## src/rtl/regfile_pkg.sv

```systemverilog
// ============================================================================
//  regfile_pkg : shared sizing constants for the 32-entry register file
//  Rev 1.0
// ============================================================================
`default_nettype none

package regfile_pkg;

    localparam int DATA_W   = 32;
    localparam int ADDR_W   = 5;
    localparam int ZERO_REG = 0;

endpackage : regfile_pkg

`default_nettype wire

```

## src/rtl/rf_word.sv

```systemverilog
// ============================================================================
//  rf_word : one DATA_W-bit storage word, load-enabled, async active-low clear
//  Rev 1.0
// ============================================================================
`default_nettype none

module rf_word #(
    parameter int DATA_W = regfile_pkg::DATA_W
) (
    input  logic              clk,
    input  logic              rst_n,
    input  logic              en,
    input  logic [DATA_W-1:0] d,
    output logic [DATA_W-1:0] q
);

    import regfile_pkg::*;

    logic [DATA_W-1:0] data_d;
    logic [DATA_W-1:0] data_q;

    always_comb begin
        data_d = en ? d : data_q;
    end

    // Reset has priority over a coincident clock edge, so a pending write is lost.
    always_ff @(posedge clk or negedge rst_n) begin
        if (!rst_n) begin
            data_q <= '0;
        end else begin
            data_q <= data_d;
        end
    end

    assign q = data_q;

endmodule : rf_word

`default_nettype wire

```

## src/rtl/regfile32.sv

```systemverilog
// ============================================================================
//  regfile32 : 2-read / 1-write register file, word 0 hard-wired to zero
//  Rev 1.0
// ============================================================================
`default_nettype none

module regfile32 #(
    parameter int DATA_W = regfile_pkg::DATA_W,
    parameter int ADDR_W = regfile_pkg::ADDR_W
) (
    input  logic              clk,
    input  logic              rst_n,
    input  logic              we,
    input  logic [ADDR_W-1:0] waddr,
    input  logic [DATA_W-1:0] wdata,
    input  logic [ADDR_W-1:0] raddr1,
    output logic [DATA_W-1:0] rdata1,
    input  logic [ADDR_W-1:0] raddr2,
    output logic [DATA_W-1:0] rdata2
);

    import regfile_pkg::*;

    localparam int DEPTH = 2 ** ADDR_W;

    logic [DEPTH-1:1]  w_en;
    logic [DATA_W-1:0] word_q [DEPTH];

    // Word 0 has no storage; it is the constant-zero input of both read muxes.
    assign word_q[ZERO_REG] = '0;

    generate
        for (genvar i = 1; i < DEPTH; i++) begin : g_word
            assign w_en[i] = we & (waddr == ADDR_W'(i));

            rf_word #(
                .DATA_W (DATA_W)
            ) u_word (
                .clk   (clk),
                .rst_n (rst_n),
                .en    (w_en[i]),
                .d     (wdata),
                .q     (word_q[i])
            );
        end
    endgenerate

    // Reads are straight from the flops: no bypass of a same-cycle write.
    assign rdata1 = word_q[raddr1];
    assign rdata2 = word_q[raddr2];

endmodule : regfile32

`default_nettype wire

```

## config.mk

```make
export PLATFORM = ihp-sg13g2
export DESIGN_NAME = regfile32
export DESIGN_NICKNAME = d
export VERILOG_FILES = /design/src/rtl/regfile_pkg.sv /design/src/rtl/rf_word.sv /design/src/rtl/regfile32.sv
export SDC_FILE = /design/constraint.sdc
export NUM_CORES = 2
export LEC_CHECK = 0
export ABC_CLOCK_PERIOD_IN_PS = 1700
export BUFFER_PORTS_ARGS = -buffer_cell sg13g2_buf_4
export CORE_UTILIZATION = 63
export CTS_CLUSTER_DIAMETER = 50
export CTS_CLUSTER_SIZE = 6
export DETAILED_ROUTE_END_ITERATION = 8
export PLACE_DENSITY_LB_ADDON = 0.2
export SLEW_MARGIN = 20
export SYNTH_ARGS = -nofsm -noshare
export SYNTH_HDL_FRONTEND = slang
export SYNTH_SLANG_ARGS = --single-unit
```

## constraint.sdc

```tcl
create_clock -name clk -period 1.7 [get_ports clk]
set_clock_uncertainty 0.1 [all_clocks]
set_input_delay 0.34 -clock clk [delete_from_list [all_inputs] [get_ports clk]]
set_output_delay 0.34 -clock clk [all_outputs]
set_load 0.02 [all_outputs]
```

==> reports/metrics.cfg <==
[status]
status = finished, violations left
violations = max-fanout violations, negative setup slack

[floorplan]
die_x_um = 438
io_pins = 114
taps = 0
core_area_mm2 = 0.161
initial_core_util = 0.635
die_area_mm2 = 0.192
die_h_um = 438
rows = 106

[job]
drv_cap = 0

[timing]
worst_slew_pin_slew_ps = 314
grt_setup_unrepaired = true
timing.fmax_mhz = 474
period_share = 1.24
fanout_violations = 1
finalSetupViolCount = 64
whs_ps = 66.0
hold_violations = 0
relSlewSlack = 0.875
setup_ws_ps = -411
final_max_slew_viol_count = 0
fin_crit_ps = 2110

[synthesis]
ys_seq_elements = 992
syn-cell-area_mm2 = 0.102
synth_area_per_cell_um2 = 24.6
ys_types = 33
seq_area_frac_synth = 0.474
ys_warn_count = 1
synth_cells = 4168
synth_ff_type = dfrbpq_1
synth_fp_nets = 4218

[worst_setup_path]
r2r-end = g_word[27].u_word.q[7]
endpoint = rdata2[7]
cp_slowest_stage_delay_ps = 270
arrival_ps = 1670
cp_common_cell = buf_16
cp-start-kind = primary input
reg2reg_setup_slack_ps = 990
slowest_stage = a221oi_1
r2r_start = g_word[27].u_word.q[7]
end_kind = output pin
worstRegToRegCells = 3
critPathLaunch = raddr2[0]
path_max_fanout = 8
crit_chain = buf_16, buf_16, buf_4, buf_16, buf_8, buf_1, nand2b_1, o21ai_1, a221oi_1, a221oi_1, nand2_2, buf_8
crit_type = in -> out
crit_required_ps = 1260

[pwr]
p_comb_frac = 0.144
p_sw_frac = 0.200
p_seq_frac = 0.491
p_int_w = 0.0656
clkPwrFrac = 0.365
power_switching_w = 0.0164
p_per_area_mw_per_mm2 = 627
peakVddDrop_mv = 12.5
p_leak_nw = 3520

[global_routing]
grt_pass1_wl_um = 385000
gr-usage-all-layers = 0.179
grt_max_degree = 17
grt_pass1_vias = 42575
grt_overflow = 0
grt_antenna_before_repair = 2

[finish]
final_cell_mix = 1,291 x mux2_1, 905 x dfrbpq_1, 581 x buf_1
drive_above_1_share = 0.259
layout_commonest_cell = mux2_1
final_nets = 5468
postLayoutCellArea_mm2 = 0.131
diodes = 0
largest_reg_flops = 992
area_delta_synth_final_pct = 27.6
fillers = 4681
stdcell_count = 5478

[drt]
drc_errors = 0
firstDrtPassIters = 5
wl_um = 289000
num_vias = 44354
drtIter0Drc = 4756
routed.top_layer = Metal5
vias_per_cell = 8.10
dr_wl_metal3_um = 126000
ant_nets = 0
routedWlPerCell_um = 52.8
wl_metal4_um = 26100
wl_metal2_um = 135000

[clock_network]
htree_levels = 5
cts_buffers = 227
cts_buffer_depth = 4
clock_sinks = 992
clk_pin_slew_worst_paths_ps = 20
cts_tree = done
insertion_delay_ps = 420
cts_root_buffer = buf_16

[place]
hpwl_um = 191000
portBuffers = 113
placed_cells = 4945
postPlaceCellArea_mm2 = 0.111
pre_cts_ws_ps = -575
place_congestion = 0.518

[hold_path]
min_path_type = in -> reg

synthesized netlist by cell type, types with 42 or more instances:
cell type / count / area share
a21oi_1: 43 / 0.0038
buf_1: 136 / 0.0096
buf_4: 109 / 0.015
mux2_1: 1292 / 0.23
a22oi_1: 122 / 0.013
mux4_1: 308 / 0.11
nor2b_1: 49 / 0.0043
o21ai_1: 199 / 0.018
a221oi_1: 73 / 0.010
buf_8: 211 / 0.049
nand2_1: 134 / 0.0095
dfrbpq_1: 992 / 0.47
nand2b_1: 126 / 0.011
nand3_1: 42 / 0.0037
nor2_1: 171 / 0.012
metrics by stage:
stage	power, W	utilization	TNS [ps]
6_report	0.0820	0.810	-17300
5_1_grt	0.0834	0.810	-22600
4_1_cts	0.0803	0.795	-16150
3_5_place_dp	0.0500	0.687	-24630
3_3_place_gp	0.0497	0.687	-22430
2_1_floorplan	0.0463	-	0
worst min path at each step:
stage	startpoint	endpoint	depth (start not counted)
6_report	wdata[4]	g_word[11].u_word.q[4]	2
5_1_grt	wdata[4]	g_word[16].u_word.q[4]	2
4_1_cts	wdata[31]	g_word[3].u_word.q[31]	2
3_5_place_dp	g_word[4].u_word.q[28]	g_word[4].u_word.q[28]	1
3_3_place_gp	g_word[25].u_word.q[18]	g_word[25].u_word.q[18]	1
2_1_floorplan	g_word[21].u_word.q[0]	g_word[21].u_word.q[0]	1
cells by family after synthesis:
kind of cell	after synthesis	share of synthesized area
multiplexers	1600	0.343
AO/OA/AOI/OAI	438	0.0448
buffers and inverters	512	0.0857
AND/OR/NAND/NOR	626	0.0517
flip-flops	992	0.474
power groups by stage:
stage	clock (W)	sequential, W	combinational (W)
final	0.0299	0.0403	0.0118
after global routing	0.0306	0.0405	0.0123
after CTS	0.0294	0.0400	0.0110
after detailed placement	0	0.0401	0.00994
after global placement	0	0.0399	0.00977
after floorplan	0	0.0391	0.00722
final cells by class:
type / count / area [µm²] / area share
clock inverters: 44 / 276 / 0.00211
inverters: 2 / 14.5 / 0.000111
flip-flops and latches: 992 / 48800 / 0.373
multi-input cells: 2664 / 45800 / 0.350
repair buffers: 1531 / 24900 / 0.190
clock buffers: 245 / 11000 / 0.0843
routing by layer:
layer   track usage  up-vias
Metal4       0.0155      132
Metal5            0        -
Metal1            -    19218
Metal3        0.293     3026
Metal2        0.419    21978
worst max-delay path: cells and delay by family:
family          cells  cell delay (ps)
buf+inv             7              580
simple gates        2              250
compound gates      3              480
what timing repair did:
action / in CTS / in global routing
resized for setup: 489 / 229
setup buffers: 137 / 120
hold endpoints to repair: 95 / 4
hold buffers: 27 / 1
endpoints found under the setup margin: 64 / 64
pin swaps: 183 / 152
Note: power is estimated with default switching activity, not from simulation.
